The PDK used here is IHP SG13G2 with a modified .lib file: the timing, capacitance and power values were changed, while the .lef, .gds and wire RC files are unchanged. All results below are for the modified .lib, and differ from what the original PDK gives.

`src/rtl/uart_input_manager.sv`:
```
// uart_input_manager: 8N1 UART receiver plus a hex line parser.
// Each line of ASCII hex digits that ends in CR or LF becomes a right-aligned
// binary value with a one-cycle ready_out strobe. A malformed line reports an
// error code instead of a value.
module uart_input_manager #(
  parameter int RESULT_SIZE = 4,
  parameter int CLOCK_RATE  = 100_000_000,
  parameter int BAUD_RATE   = 9600
) (
  input  logic                     clk,
  input  logic                     reset,
  input  logic                     RsRx,
  output logic [RESULT_SIZE*4-1:0] data_out,
  output logic [1:0]               error_out,
  output logic                     ready_out
);

  localparam int BIT_TICKS  = CLOCK_RATE / BAUD_RATE;
  localparam int HALF_TICKS = BIT_TICKS / 2;
  localparam int CNT_W      = $clog2(BIT_TICKS);
  localparam int DW         = RESULT_SIZE * 4;
  localparam int DC_W       = $clog2(RESULT_SIZE + 1);

  localparam logic [1:0] ERR_NONE  = 2'd0;
  localparam logic [1:0] ERR_CHAR  = 2'd1;
  localparam logic [1:0] ERR_OVF   = 2'd2;
  localparam logic [1:0] ERR_FRAME = 2'd3;

  typedef enum logic [1:0] {
    ST_IDLE  = 2'd0,
    ST_START = 2'd1,
    ST_DATA  = 2'd2,
    ST_STOP  = 2'd3
  } rx_state_t;

  // ASCII hex digit classifier: '0'-'9', 'A'-'F' or 'a'-'f'.
  function automatic logic is_hex(input logic [7:0] b);
    return ((b >= 8'h30) && (b <= 8'h39)) ||
           ((b >= 8'h41) && (b <= 8'h46)) ||
           ((b >= 8'h61) && (b <= 8'h66));
  endfunction

  // Letters have bit 6 set and their low nibble is 1..6, so adding 9 gives A..F.
  function automatic logic [3:0] hex_nibble(input logic [7:0] b);
    return b[6] ? (b[3:0] + 4'd9) : b[3:0];
  endfunction

  // ---------------------------------------------------------------------------
  // Receiver state
  // ---------------------------------------------------------------------------
  logic             sync1_q, sync2_q, prev_q;
  rx_state_t        state_q;
  logic [CNT_W-1:0] cnt_q;
  logic [2:0]       bit_idx_q;
  logic [7:0]       shift_q;
  logic [7:0]       rx_byte_q;
  logic             byte_valid_q;
  logic             frame_err_q;

  // Two-flop synchroniser for the async pin, plus a previous-sample register for edge detection.
  always_ff @(posedge clk) begin
    if (!reset) begin
      sync1_q <= 1'b1;
      sync2_q <= 1'b1;
      prev_q  <= 1'b1;
    end else begin
      sync1_q <= RsRx;
      sync2_q <= sync1_q;
      prev_q  <= sync2_q;
    end
  end

  // RX FSM: start-bit qualification at mid-bit, then 8 data bits and the stop bit, each one bit period apart.
  always_ff @(posedge clk) begin
    if (!reset) begin
      state_q      <= ST_IDLE;
      cnt_q        <= '0;
      bit_idx_q    <= 3'd0;
      shift_q      <= 8'h00;
      rx_byte_q    <= 8'h00;
      byte_valid_q <= 1'b0;
      frame_err_q  <= 1'b0;
    end else begin
      byte_valid_q <= 1'b0;
      frame_err_q  <= 1'b0;
      case (state_q)
        ST_IDLE: begin
          if (prev_q && !sync2_q) begin
            cnt_q   <= '0;
            state_q <= ST_START;
          end
        end
        ST_START: begin
          if (cnt_q == CNT_W'(HALF_TICKS - 1)) begin
            cnt_q <= '0;
            if (!sync2_q) begin
              bit_idx_q <= 3'd0;
              state_q   <= ST_DATA;
            end else begin
              // The line went back high before mid-bit, so treat it as a glitch.
              state_q <= ST_IDLE;
            end
          end else begin
            cnt_q <= cnt_q + CNT_W'(1);
          end
        end
        ST_DATA: begin
          if (cnt_q == CNT_W'(BIT_TICKS - 1)) begin
            cnt_q     <= '0;
            shift_q   <= {sync2_q, shift_q[7:1]};
            bit_idx_q <= bit_idx_q + 3'd1;
            if (bit_idx_q == 3'd7) begin
              state_q <= ST_STOP;
            end
          end else begin
            cnt_q <= cnt_q + CNT_W'(1);
          end
        end
        ST_STOP: begin
          if (cnt_q == CNT_W'(BIT_TICKS - 1)) begin
            cnt_q   <= '0;
            state_q <= ST_IDLE;
            if (sync2_q) begin
              rx_byte_q    <= shift_q;
              byte_valid_q <= 1'b1;
            end else begin
              frame_err_q <= 1'b1;
            end
          end else begin
            cnt_q <= cnt_q + CNT_W'(1);
          end
        end
        default: begin
          state_q <= ST_IDLE;
          cnt_q   <= '0;
        end
      endcase
    end
  end

  // ---------------------------------------------------------------------------
  // Line parser
  // ---------------------------------------------------------------------------
  logic [DW-1:0]   acc_q, acc_d;
  logic [DC_W-1:0] digit_cnt_q, digit_cnt_d;
  logic [1:0]      err_q, err_d;
  logic [DW-1:0]   data_q, data_d;
  logic [1:0]      error_q, error_d;
  logic            ready_q, ready_d;

  // Parser next state: accumulate digits and latch the first error; a terminator emits the line.
  always_comb begin
    acc_d       = acc_q;
    digit_cnt_d = digit_cnt_q;
    err_d       = err_q;
    data_d      = data_q;
    error_d     = error_q;
    ready_d     = 1'b0;
    if (frame_err_q) begin
      if (err_q == ERR_NONE) begin
        err_d = ERR_FRAME;
      end else begin
        err_d = err_q;
      end
    end else if (byte_valid_q) begin
      if (is_hex(rx_byte_q)) begin
        if (digit_cnt_q < DC_W'(RESULT_SIZE)) begin
          acc_d       = {acc_q[DW-5:0], hex_nibble(rx_byte_q)};
          digit_cnt_d = digit_cnt_q + DC_W'(1);
        end else if (err_q == ERR_NONE) begin
          err_d = ERR_OVF;
        end else begin
          err_d = err_q;
        end
      end else if ((rx_byte_q == 8'h0D) || (rx_byte_q == 8'h0A)) begin
        if ((digit_cnt_q == DC_W'(0)) && (err_q == ERR_NONE)) begin
          // A blank line, or the second half of a CRLF pair, produces no output.
          ready_d = 1'b0;
        end else begin
          if (err_q == ERR_NONE) begin
            data_d  = acc_q;
            error_d = ERR_NONE;
          end else begin
            data_d  = '0;
            error_d = err_q;
          end
          ready_d     = 1'b1;
          acc_d       = '0;
          digit_cnt_d = '0;
          err_d       = ERR_NONE;
        end
      end else if (err_q == ERR_NONE) begin
        err_d = ERR_CHAR;
      end else begin
        err_d = err_q;
      end
    end else begin
      ready_d = 1'b0;
    end
  end

  // Parser state and the registered outputs.
  always_ff @(posedge clk) begin
    if (!reset) begin
      acc_q       <= '0;
      digit_cnt_q <= '0;
      err_q       <= ERR_NONE;
      data_q      <= '0;
      error_q     <= ERR_NONE;
      ready_q     <= 1'b0;
    end else begin
      acc_q       <= acc_d;
      digit_cnt_q <= digit_cnt_d;
      err_q       <= err_d;
      data_q      <= data_d;
      error_q     <= error_d;
      ready_q     <= ready_d;
    end
  end

  assign data_out  = data_q;
  assign error_out = error_q;
  assign ready_out = ready_q;

endmodule

```
`config.mk`:
```
export PLATFORM = ihp-sg13g2
export DESIGN_NAME = uart_input_manager
export DESIGN_NICKNAME = d
export VERILOG_FILES = /design/src/rtl/uart_input_manager.sv
export SDC_FILE = /design/constraint.sdc
export NUM_CORES = 1
export LEC_CHECK = 0
export BUFFER_PORTS_ARGS = -buffer_cell sg13g2_buf_1
export CAP_MARGIN = 25
export CORE_AREA = 24 24 180 121
export CTS_BUF_LIST = sg13g2_buf_8
export DETAILED_ROUTE_END_ITERATION = 6
export DIE_AREA = 0 0 204 145
export GPL_ROUTABILITY_DRIVEN = 1
export LIB_FILES = /design/modified/sg13g2_stdcell_typ_1p20V_25C.lib
export PLACE_DENSITY = 0.73
export SLEW_MARGIN = 10
export SYNTH_ARGS = -nofsm -noshare
export SYNTH_HDL_FRONTEND = slang
export SYNTH_SLANG_ARGS = --single-unit
```
`constraint.sdc`:
```
create_clock -name clk -period 2.3 [get_ports clk]
set_clock_uncertainty 0.1 [all_clocks]
set_input_delay 0.46 -clock clk [delete_from_list [all_inputs] [get_ports clk]]
set_output_delay 0.46 -clock clk [all_outputs]
set_load 0.1 [all_outputs]
```
`ihp-sg13g2_excerpts/config.mk`:
```
# Excerpt of ihp-sg13g2/config.mk
# A value set with ?= is a default, which the design's own settings replace.
export DONT_USE_CELLS += \
sg13g2_lgcp_1 \
sg13g2_sighold \
sg13g2_slgcp_1 \
sg13g2_dfrbp_2
export IO_PLACER_V ?= Metal2
export IO_PLACER_H ?= Metal3
export CORE_MARGIN ?= 17.5
export PLACE_DENSITY ?= 0.65
export MIN_ROUTING_LAYER    ?= Metal2
export MAX_ROUTING_LAYER    ?= Metal5
```
`ihp-sg13g2_excerpts/tech.lef`:
```
# Excerpt of ihp-sg13g2/lef/sg13g2_tech.lef
LAYER Metal2
  TYPE ROUTING ;
  DIRECTION VERTICAL ;
  PITCH 0.48 ;
  WIDTH 0.20 ;
END Metal2
LAYER Metal3
  TYPE ROUTING ;
  DIRECTION HORIZONTAL ;
  PITCH 0.42 ;
  WIDTH 0.20 ;
END Metal3
LAYER Metal4
  TYPE ROUTING ;
  DIRECTION VERTICAL ;
  PITCH 0.48 ;
  WIDTH 0.20 ;
END Metal4
LAYER Metal5
  TYPE ROUTING ;
  DIRECTION HORIZONTAL ;
  PITCH 0.42 ;
  WIDTH 0.20 ;
END Metal5
# Excerpt of ihp-sg13g2/lef/sg13g2_stdcell.lef
SITE CoreSite
  CLASS CORE ;
  SIZE 0.48 BY 3.78 ;
END CoreSite
```
`ihp-sg13g2_excerpts/setRC.tcl`:
```
# Excerpt of ihp-sg13g2/setRC.tcl
# Resistance in kohm and capacitance in pF, per um of wire. Final timing uses extracted values instead.
set_layer_rc -layer Metal2 -resistance 2.53519E-03 -capacitance 1.69121E-04
set_layer_rc -layer Metal3 -resistance 1.54329E-03 -capacitance 1.82832E-04
set_layer_rc -layer Metal4 -resistance 6.31424E-04 -capacitance 1.66454E-04
set_layer_rc -layer Metal5 -resistance 6.84051E-04 -capacitance 8.57431E-05
set_wire_rc -signal -resistance 2.07259E-03 -capacitance 1.73072E-04
set_wire_rc -clock -resistance 2.48603E-03 -capacitance 1.44812E-04
```
`ihp-sg13g2_excerpts/modified/cells.lib`:
```
/* Modified .lib (not the original IHP SG13G2 values) */
/* An excerpt, not the whole library; the values are the modified ones that the flow read. Cells:
   for some kinds of gate, the type with the most instances after synthesis. It also covers part of
   the worst setup path after synthesis. Some of that path's arcs have their delay table, with only
   the index points near the path's slews and loads. Further tables are examples, with their first
   few index points only. Everything else is left out. */
/* /design/modified/sg13g2_stdcell_typ_1p20V_25C.lib (modified) */
library (sg13g2_stdcell_typ_1p20V_25C) {
  delay_model : table_lookup;
  capacitive_load_unit (1,pf);
  leakage_power_unit : "1pW";
  time_unit : "1ns";
  voltage_unit : "1V";
  input_threshold_pct_fall : 50;
  input_threshold_pct_rise : 50;
  nom_voltage : 1.2;
  output_threshold_pct_fall : 50;
  output_threshold_pct_rise : 50;
  slew_lower_threshold_pct_fall : 20;
  slew_lower_threshold_pct_rise : 20;
  slew_upper_threshold_pct_fall : 80;
  slew_upper_threshold_pct_rise : 80;
  power_lut_template (POWER_7x7ds1) {
    variable_1 : input_transition_time;
    variable_2 : total_output_net_capacitance;
  }
  lu_table_template (TIMING_DELAY_7x7ds1) {
    variable_1 : input_net_transition;
    variable_2 : total_output_net_capacitance;
  }
  power_lut_template (passive_POWER_7x1ds1) {
    variable_1 : input_transition_time;
  }
  cell (sg13g2_a21oi_1) {
    area : 9.072;
    cell_leakage_power : 77.8444;
    pin (Y) {
      direction : "output";
      function : "!((A1*A2)+B1)";
      timing () {
        related_pin : "A1";
        timing_sense : negative_unate;
        timing_type : combinational;
        cell_rise (TIMING_DELAY_7x7ds1) {
          index_1 ("0.0186, 0.0966, 0.174");
          index_2 ("0.001, 0.0234, 0.039");
          values ( \
            "0.0290843, 0.110796, 0.166616", \
            "0.0450416, 0.13092, 0.187004", \
            "0.0537767, 0.14784, 0.204637" \
          );
        }
      }
      internal_power () {
        related_pin : "B1";
        rise_power (POWER_7x7ds1) {
          index_1 ("0.0186, 0.0966");
          index_2 ("0.001, 0.0234, 0.039");
          values ( \
            "0.0019843, 0.00238021, 0.00234369", \
            "0.00193171, 0.00216001, 0.00220251" \
          );
        }
      }
    }
    pin (A1) {
      direction : "input";
      capacitance : 0.00283308;
    }
    pin (A2) {
      direction : "input";
      capacitance : 0.00286652;
    }
    pin (B1) {
      direction : "input";
      capacitance : 0.00270559;
    }
  }
  cell (sg13g2_and2_1) {
    area : 9.072;
    cell_leakage_power : 122.473;
    pin (X) {
      direction : "output";
      function : "(A*B)";
      timing () {
        related_pin : "A";
        timing_sense : positive_unate;
        timing_type : combinational;
        cell_rise (TIMING_DELAY_7x7ds1) {
          index_1 ("0.0186, 0.0966");
          index_2 ("0.001, 0.0234, 0.039");
          values ( \
            "0.0424304, 0.0864525, 0.114422", \
            "0.0630318, 0.107677, 0.135598" \
          );
        }
      }
    }
    pin (A) {
      direction : "input";
      capacitance : 0.00190692;
    }
    pin (B) {
      direction : "input";
      capacitance : 0.00190209;
    }
  }
  cell (sg13g2_buf_1) {
    area : 7.2576;
    cell_leakage_power : 143.412;
    pin (X) {
      direction : "output";
      function : "A";
      timing () {
        related_pin : "A";
        timing_sense : positive_unate;
        timing_type : combinational;
        cell_rise (TIMING_DELAY_7x7ds1) {
          index_1 ("0.0186, 0.0966");
          index_2 ("0.0234, 0.039, 0.0648");
          values ( \
            "0.107243, 0.147769, 0.214662", \
            "0.138782, 0.179374, 0.246162" \
          );
        }
      }
    }
    pin (A) {
      direction : "input";
      capacitance : 0.00187861;
    }
  }
  cell (sg13g2_dfrbpq_1) {
    area : 48.9888;
    cell_leakage_power : 403.308;
    pin (Q) {
      direction : "output";
      function : "IQ";
      timing () {
        related_pin : "CLK";
        timing_sense : non_unate;
        timing_type : rising_edge;
        cell_rise (TIMING_DELAY_7x7ds1) {
          index_1 ("0.0186, 0.0966, 0.174");
          index_2 ("0.001, 0.0234");
          values ( \
            "0.121923, 0.172814", \
            "0.151229, 0.202568", \
            "0.171251, 0.222495" \
          );
        }
      }
    }
    pin (CLK) {
      direction : "input";
      capacitance : 0.00254811;
      internal_power () {
        rise_power (passive_POWER_7x1ds1) {
          index_1 ("0.0186, 0.0966");
          values ( \
            "0.0144713, 0.0139653" \
          );
        }
      }
    }
    pin (D) {
      direction : "input";
      capacitance : 0.00130605;
    }
    pin (RESET_B) {
      direction : "input";
      capacitance : 0.00467973;
    }
    ff (IQ,IQN) {
      clear : "RESET_B'";
      clocked_on : "CLK";
      next_state : "D";
    }
  }
  cell (sg13g2_dlygate4sd2_1) {
    area : 14.5152;
    pin (X) {
      direction : "output";
      function : "A";
      timing () {
        related_pin : "A";
        timing_sense : positive_unate;
        timing_type : combinational;
        cell_rise (TIMING_DELAY_7x7ds1) {
          index_1 ("0.0186, 0.0966, 0.174");
          index_2 ("0.001, 0.0234, 0.039");
          values ( \
            "0.155335, 0.218484, 0.258872", \
            "0.189204, 0.252342, 0.292806", \
            "0.211907, 0.275035, 0.315534" \
          );
        }
      }
    }
    pin (A) {
      direction : "input";
      capacitance : 0.0012306;
    }
  }
  cell (sg13g2_inv_1) {
    area : 5.4432;
    cell_leakage_power : 69.3035;
    pin (Y) {
      direction : "output";
      function : "!(A)";
      timing () {
        related_pin : "A";
        timing_sense : negative_unate;
        timing_type : combinational;
        cell_rise (TIMING_DELAY_7x7ds1) {
          index_1 ("0.0186, 0.0966, 0.174");
          index_2 ("0.001, 0.0234, 0.039");
          values ( \
            "0.0170687, 0.0704644, 0.106354", \
            "0.0330617, 0.105725, 0.143044", \
            "0.0410512, 0.133655, 0.175327" \
          );
        }
      }
    }
    pin (A) {
      direction : "input";
      capacitance : 0.00229396;
    }
  }
  cell (sg13g2_mux2_1) {
    area : 18.144;
    cell_leakage_power : 160.12;
    pin (X) {
      direction : "output";
      function : "(!S*A0)+(S*A1)";
      timing () {
        related_pin : "A0";
        timing_sense : positive_unate;
        timing_type : combinational;
        cell_rise (TIMING_DELAY_7x7ds1) {
          index_1 ("0.0186, 0.0966, 0.174");
          index_2 ("0.001, 0.0234, 0.039");
          values ( \
            "0.0730967, 0.138437, 0.179507", \
            "0.105955, 0.171603, 0.212762", \
            "0.128315, 0.194789, 0.236081" \
          );
        }
      }
    }
    pin (A0) {
      direction : "input";
      capacitance : 0.00311422;
    }
    pin (A1) {
      direction : "input";
      capacitance : 0.00323076;
    }
    pin (S) {
      direction : "input";
      capacitance : 0.00565635;
    }
  }
  cell (sg13g2_nand2_1) {
    area : 7.2576;
    cell_leakage_power : 88.5577;
    pin (Y) {
      direction : "output";
      function : "!(A*B)";
      timing () {
        related_pin : "B";
        timing_sense : negative_unate;
        timing_type : combinational;
        cell_fall (TIMING_DELAY_7x7ds1) {
          index_1 ("0.0966, 0.174");
          index_2 ("0.001, 0.0234");
          values ( \
            "0.0364136, 0.100687", \
            "0.0451224, 0.119779" \
          );
        }
      }
      internal_power () {
        related_pin : "B";
        rise_power (POWER_7x7ds1) {
          index_1 ("0.0186, 0.0966, 0.174");
          index_2 ("0.001, 0.0234, 0.039");
          values ( \
            "0.00281968, 0.00303295, 0.00299727", \
            "0.00259917, 0.00283617, 0.00284369", \
            "0.00276733, 0.00274703, 0.00280067" \
          );
        }
      }
    }
    pin (A) {
      direction : "input";
      capacitance : 0.0023376;
    }
    pin (B) {
      direction : "input";
      capacitance : 0.00241228;
    }
  }
  cell (sg13g2_nor2_1) {
    area : 7.2576;
    cell_leakage_power : 114.434;
    pin (Y) {
      direction : "output";
      function : "!(A+B)";
      timing () {
        related_pin : "A";
        timing_sense : negative_unate;
        timing_type : combinational;
        cell_rise (TIMING_DELAY_7x7ds1) {
          index_1 ("0.0186, 0.0966");
          index_2 ("0.001, 0.0234");
          values ( \
            "0.0356557, 0.146979", \
            "0.055769, 0.173434" \
          );
        }
      }
    }
    pin (A) {
      direction : "input";
      capacitance : 0.00316231;
    }
    pin (B) {
      direction : "input";
      capacitance : 0.00303582;
    }
  }
  cell (sg13g2_o21ai_1) {
    area : 9.072;
    cell_leakage_power : 92.4472;
    pin (Y) {
      direction : "output";
      function : "!((A1+A2)*B1)";
      timing () {
        related_pin : "A2";
        timing_sense : negative_unate;
        timing_type : combinational;
        cell_rise (TIMING_DELAY_7x7ds1) {
          index_1 ("0.0186, 0.0966, 0.174");
          index_2 ("0.001, 0.0234");
          values ( \
            "0.0438629, 0.162273", \
            "0.065923, 0.188994", \
            "0.0814065, 0.215096" \
          );
        }
      }
    }
    pin (A1) {
      direction : "input";
      capacitance : 0.00370871;
    }
    pin (A2) {
      direction : "input";
      capacitance : 0.00367466;
    }
    pin (B1) {
      direction : "input";
      capacitance : 0.00353059;
    }
  }
  cell (sg13g2_or4_1) {
    area : 14.5152;
    cell_leakage_power : 155.136;
    pin (X) {
      direction : "output";
      function : "(A+B+C+D)";
      timing () {
        related_pin : "A";
        timing_sense : positive_unate;
        timing_type : combinational;
        cell_rise (TIMING_DELAY_7x7ds1) {
          index_1 ("0.0186, 0.0966, 0.174");
          index_2 ("0.001, 0.0234, 0.039");
          values ( \
            "0.0587685, 0.119356, 0.157797", \
            "0.0962481, 0.156703, 0.195157", \
            "0.122147, 0.183676, 0.22199" \
          );
        }
      }
    }
    pin (A) {
      direction : "input";
      capacitance : 0.00209616;
    }
    pin (B) {
      direction : "input";
      capacitance : 0.00202269;
    }
    pin (C) {
      direction : "input";
      capacitance : 0.00199616;
    }
    pin (D) {
      direction : "input";
      capacitance : 0.00192965;
    }
  }
  cell (sg13g2_tiehi) {
    area : 7.2576;
    cell_leakage_power : 76.0666;
    pin (L_HI) {
      direction : "output";
      function : "1";
    }
  }
  cell (sg13g2_xor2_1) {
    area : 14.5152;
    cell_leakage_power : 240.262;
    pin (X) {
      direction : "output";
      function : "(A^B)";
      timing () {
        related_pin : "A";
        timing_sense : non_unate;
        timing_type : combinational;
        cell_rise (TIMING_DELAY_7x7ds1) {
          index_1 ("0.0186, 0.0966");
          index_2 ("0.001, 0.0234, 0.039");
          values ( \
            "0.0369975, 0.12012, 0.177051", \
            "0.0550239, 0.140973, 0.198089" \
          );
        }
      }
    }
    pin (A) {
      direction : "input";
      capacitance : 0.00488348;
    }
    pin (B) {
      direction : "input";
      capacitance : 0.00436527;
    }
  }
}
```
(results with the modified .lib)
-- The excerpt's cells in the synthesized netlist
- instances and area (cell ; count ; area of all instances (um2)):
    dfrbpq_1 ; 80 ; 3919.1
    nand2_1 ; 62 ; 450.0
    a21oi_1 ; 43 ; 390.1
    o21ai_1 ; 30 ; 272.2
    nor2_1 ; 27 ; 196.0
    and2_1 ; 16 ; 145.2
    buf_1 ; 12 ; 87.1
    xor2_1 ; 9 ; 130.6
    mux2_1 ; 8 ; 145.2
    inv_1 ; 7 ; 38.1
    or4_1 ; 3 ; 43.5
    dlygate4sd2_1 ; 1 ; 14.5
    tiehi ; 1 ; 7.3
    other types (25) ; 125 ; 1429.6
    total ; 424 ; 7268.3

-- Slew, load and delay along the worst setup path after synthesis
No wires, ideal clock.
- path type: in2reg
- input arrival: 0.4600 ns
- arcs (cell ; timing arc ; edges ; slew at the input (ns) ; load (pF) ; arc delay (ns)):
    buf_1 ; A -> X ; rise -> rise ; 0.0000 ; 0.0248 ; 0.1034
    dlygate4sd2_1 ; A -> X ; rise -> rise ; 0.1016 ; 0.0251 ; 0.2582
    nand2_1 ; B -> Y ; rise -> fall ; 0.1034 ; 0.0035 ; 0.0444
    o21ai_1 ; A2 -> Y ; fall -> rise ; 0.0288 ; 0.0013 ; 0.0483
- data arrival time: 0.9143 ns
- required time: 2.1049 ns
- slack: 1.1907 ns

(results with the modified .lib)
==> out/qor.csv <==
stage;metric;value;unit
synthesis;post-synthesis cell count;424;
cts;later-pin clock latency in the skew report;0.19;ns
finish;Final Net Count;546;
drt;routed wire length;11670;um
synthesis;sequential share of the synthesized area;53.92;%
synthesis;synth unique cells;38;
finish;non-filler cells, final;541;
synthesis;flops & latches, synth;80;
global_route;GRT overflow;0;
critical_path;Worst setup startpoint;rx_byte_q[6]$_SDFFE_PN0P_;
timing;Hold WS;0.09145;ns
timing;Hold Vio Cnt, Final;0;
timing;Slew HR;84.02;%
timing;Slew @ Worst Pin;0.4007;ns
placement;post-place instance area;7853;um2
finish;Layout fillers;804;
timing;minimum clock period;1.446;ns
pwr;leak pwr;547.2;nW
drt;Avg WL per Cell;21.57;um
timing;Fin Setup TNS;0;ns
critical_path;flop-to-flop setup slack;0.85;ns
finish;share of layout cells above drive strength 1;5.360;%
placement;Final Wtd Congestion;0.4793;
finish;flip-flop and latch area;3919;um2
cts;CTS tree;built;
cts;H-tree depth;4;
finish;# diodes;0;
pwr;PD cells;409.0;nW/um2
timing;max-fanout violation count;1;
timing;Max Freq;691.6;MHz
drt;First DRT Iteration DRCs;205;
critical_path;R2R Path End;acc_q[6]$_SDFFE_PN0P_;
global_route;largest net degree at the start of global routing;17;
pwr;Worst VDD drop;6.953;mV
critical_path;crit path DAT;1.44;ns
timing;worst setup margin;0.8540;ns
critical_path;critical path fanouts, max;8;
run_status;status;complete, but fails checks;
critical_path;startpoint types;register;
critical_path;endpoint type of the worst setup path;register;
floorplan;die width;204;um
timing;Setup violations, final;0;
floorplan;# Taps;0;
cts;Num CTS Buffers;17;
timing;Tcrit/Tclk final;62.87;%
critical_path;Worst Reg-to-Reg Cells;8;
cts;CTS sink cnt;80;
finish;area grow syn2layout;13.55;%
drt;DRT Pass-1 Iters;4;
synthesis;Yosys Warn Count;1;
placement;Port Buffers;21;
cts;cts repair resizes;0;
drt;Vias/cell;5.712;
run_status;failing checks;max-fanout violations;
job;max-cap violation count;0;
synthesis;Synth Area per Inst;17.14;um2
global_route;total global-route track usage;5.542;%
timing;RSZ-0062 raised after global routing;no;
drt;ANT nets after route;0;
synthesis;Post-Syn Area;7268;um2
cts;clk root buf;buf_8;
hold_path;Hold Path Depth;1;
finish;fin area;8254;um2
timing;Slew Viols, Final;0;
hold_path;Hold Crit Class;register to register;
placement;worst slack, placed;0.8500;ns
floorplan;Starting Density;49.30;%
critical_path;WS Path Type;register to register;
floorplan;core area;14740;um2
placement;Cells after DPL;524;
placement;Post-DP HPWL;9081;um
drt;DRC errors left;0;
floorplan;Die Y;145;um
floorplan;Ports;22;
finish;area of the multi-input gates;2974;um2
hold_path;Worst Hold End;sync2_q$_SDFF_PN1_;
global_route;vias in the first global route;3235;
global_route;global-route wire length before repair;19440;um
floorplan;die area;29580;um2
global_route;antenna violations before repair;0;
cts;Worst-path clk slew;0.03;ns
cts;maximum root-to-sink buffer count;2;
hold_path;Worst Min Path Start;sync1_q$_SDFF_PN1_;
floorplan;row count;25;
drt;DR vias;3090;
cts;post-CTS setup buffers;0;
synthesis;top_reg_cell synth;dfrbpq_1;
critical_path;r2r startpoint;rx_byte_q[6]$_SDFFE_PN0P_;
cts;CTS Hold Buffers Added;0;
critical_path;Required @ worst endpoint;2.30;ns
==> Yosys cell counts, types with 5 or more instances <==
library cell / number / area share, %
nand2b_1: 23 / 2.9
buf_2: 5 / 0.62
inv_1: 7 / 0.52
nand2_1: 62 / 6.2
xnor2_1: 5 / 1.0
dfrbpq_1: 80 / 54
buf_1: 12 / 1.2
nor2_1: 27 / 2.7
xor2_1: 9 / 1.8
nor2b_1: 11 / 1.4
a21oi_1: 43 / 5.4
nand3_1: 26 / 3.2
mux2_1: 8 / 2.0
nor3_1: 6 / 0.75
o21ai_1: 30 / 3.7
and2_1: 16 / 2.0
nand4_1: 7 / 1.0
==> layout make-up <==
type                    instances  area share [%]
multi-input cells             310           36.03
clock buffers                  17           4.858
tie cells                      80           7.035
inverters                       7          0.4616
flip-flops and latches         80           47.48
repair buffers                 47           4.133
==> registers in the layout, indices dropped and copies added, names as in the netlist, 3 cells and up <==
| signal | flops |
|---|---|
| bit_idx_q | 3 |
| shift_q | 8 |
| digit_cnt_q | 3 |
| cnt_q | 14 |
| rx_byte_q | 8 |
| data_out | 16 |
| acc_q | 16 |
==> worst max path at each step <==
stage                     slack, ns                         to  cells after the start
final                          0.85      acc_q[6]$_SDFFE_PN0P_                      8
after detailed placement       0.85  data_out[15]$_SDFFE_PN0P_                      6
after CTS                      0.87      acc_q[6]$_SDFFE_PN0P_                      8
after global placement         0.89  data_out[15]$_SDFFE_PN0P_                      6
after global routing           0.74   data_out[0]$_SDFFE_PN0P_                      8
after floorplan                1.19    state_q[0]$_SDFFE_PN0P_                      4
==> power by group <==
part	internal [mW]	switching (mW)
clock	0.484	0.319
combinational	0.0252	0.0617
sequential	2.48	0.00558
total	2.99	0.386
==> per-layer routing <==
metal	routed length [um]	part of all wire (%)	global-route usage (%)	vias to the layer above
Metal5	0	0	0	-
Metal4	129	1.1	0	0
Metal3	6013	52	10.22	29
Metal2	5528	47	12.11	1407
Metal1	-	-	-	1654
==> kinds of logic after synthesis <==
| logic type | Yosys count | synth area share, % |
|---|---|---|
| simple gates | 206 | 25.39 |
| compound gates | 81 | 10.46 |
| flops | 80 | 53.92 |
| buf+inv | 33 | 5.068 |
| xor+xnor | 14 | 2.796 |
| mux | 9 | 2.272 |
| other cells | 1 | 0.09985 |
==> worst max-delay path, cell delays in order (launching register included) <==
cell and delay, ns:
dfrbpq_1 0.15, buf_1 0.17, nor2b_1 0.12, a22oi_1 0.06
nor3_2 0.18, mux2_2 0.22, nor2b_2 0.07, buf_1 0.19
o21ai_1 0.09
==> cells in the final DEF (no fill, tap or decap) <==
cell,Yosys,layout
nor3_1,6,6
nand4_1,7,7
buf_1,12,47
and3_1,3,3
nor2_2,1,1
a21o_1,2,2
and2_2,1,1
xor2_1,9,9
and4_1,2,2
inv_1,7,7
or3_1,3,3
nand3b_1,3,3
tiehi,1,80
dfrbpq_1,80,80
nor4_1,2,2
and2_1,16,16
nor3_2,4,4
nand2b_1,23,23
nor2_1,27,27
nor4_2,2,2
a21oi_1,43,43
a22oi_1,4,4
xnor2_1,5,5
a21oi_2,2,2
nand2_1,62,62
nor2b_2,1,1
or2_1,3,3
buf_8,4,17
or4_1,3,3
nand3_1,26,26
mux2_2,1,1
o21ai_1,30,30
mux2_1,8,8
nor2b_1,11,11
==> stage by stage <==
step / power (mW) / util, %
floorplan: 2.569 / -
CTS: 3.390 / 55.99
global route: 3.463 / 55.99
finish: 3.376 / 55.99
global placement: 2.586 / 53.27
detailed placement: 2.589 / 53.27
Note: power is estimated with default switching activity, not from simulation.
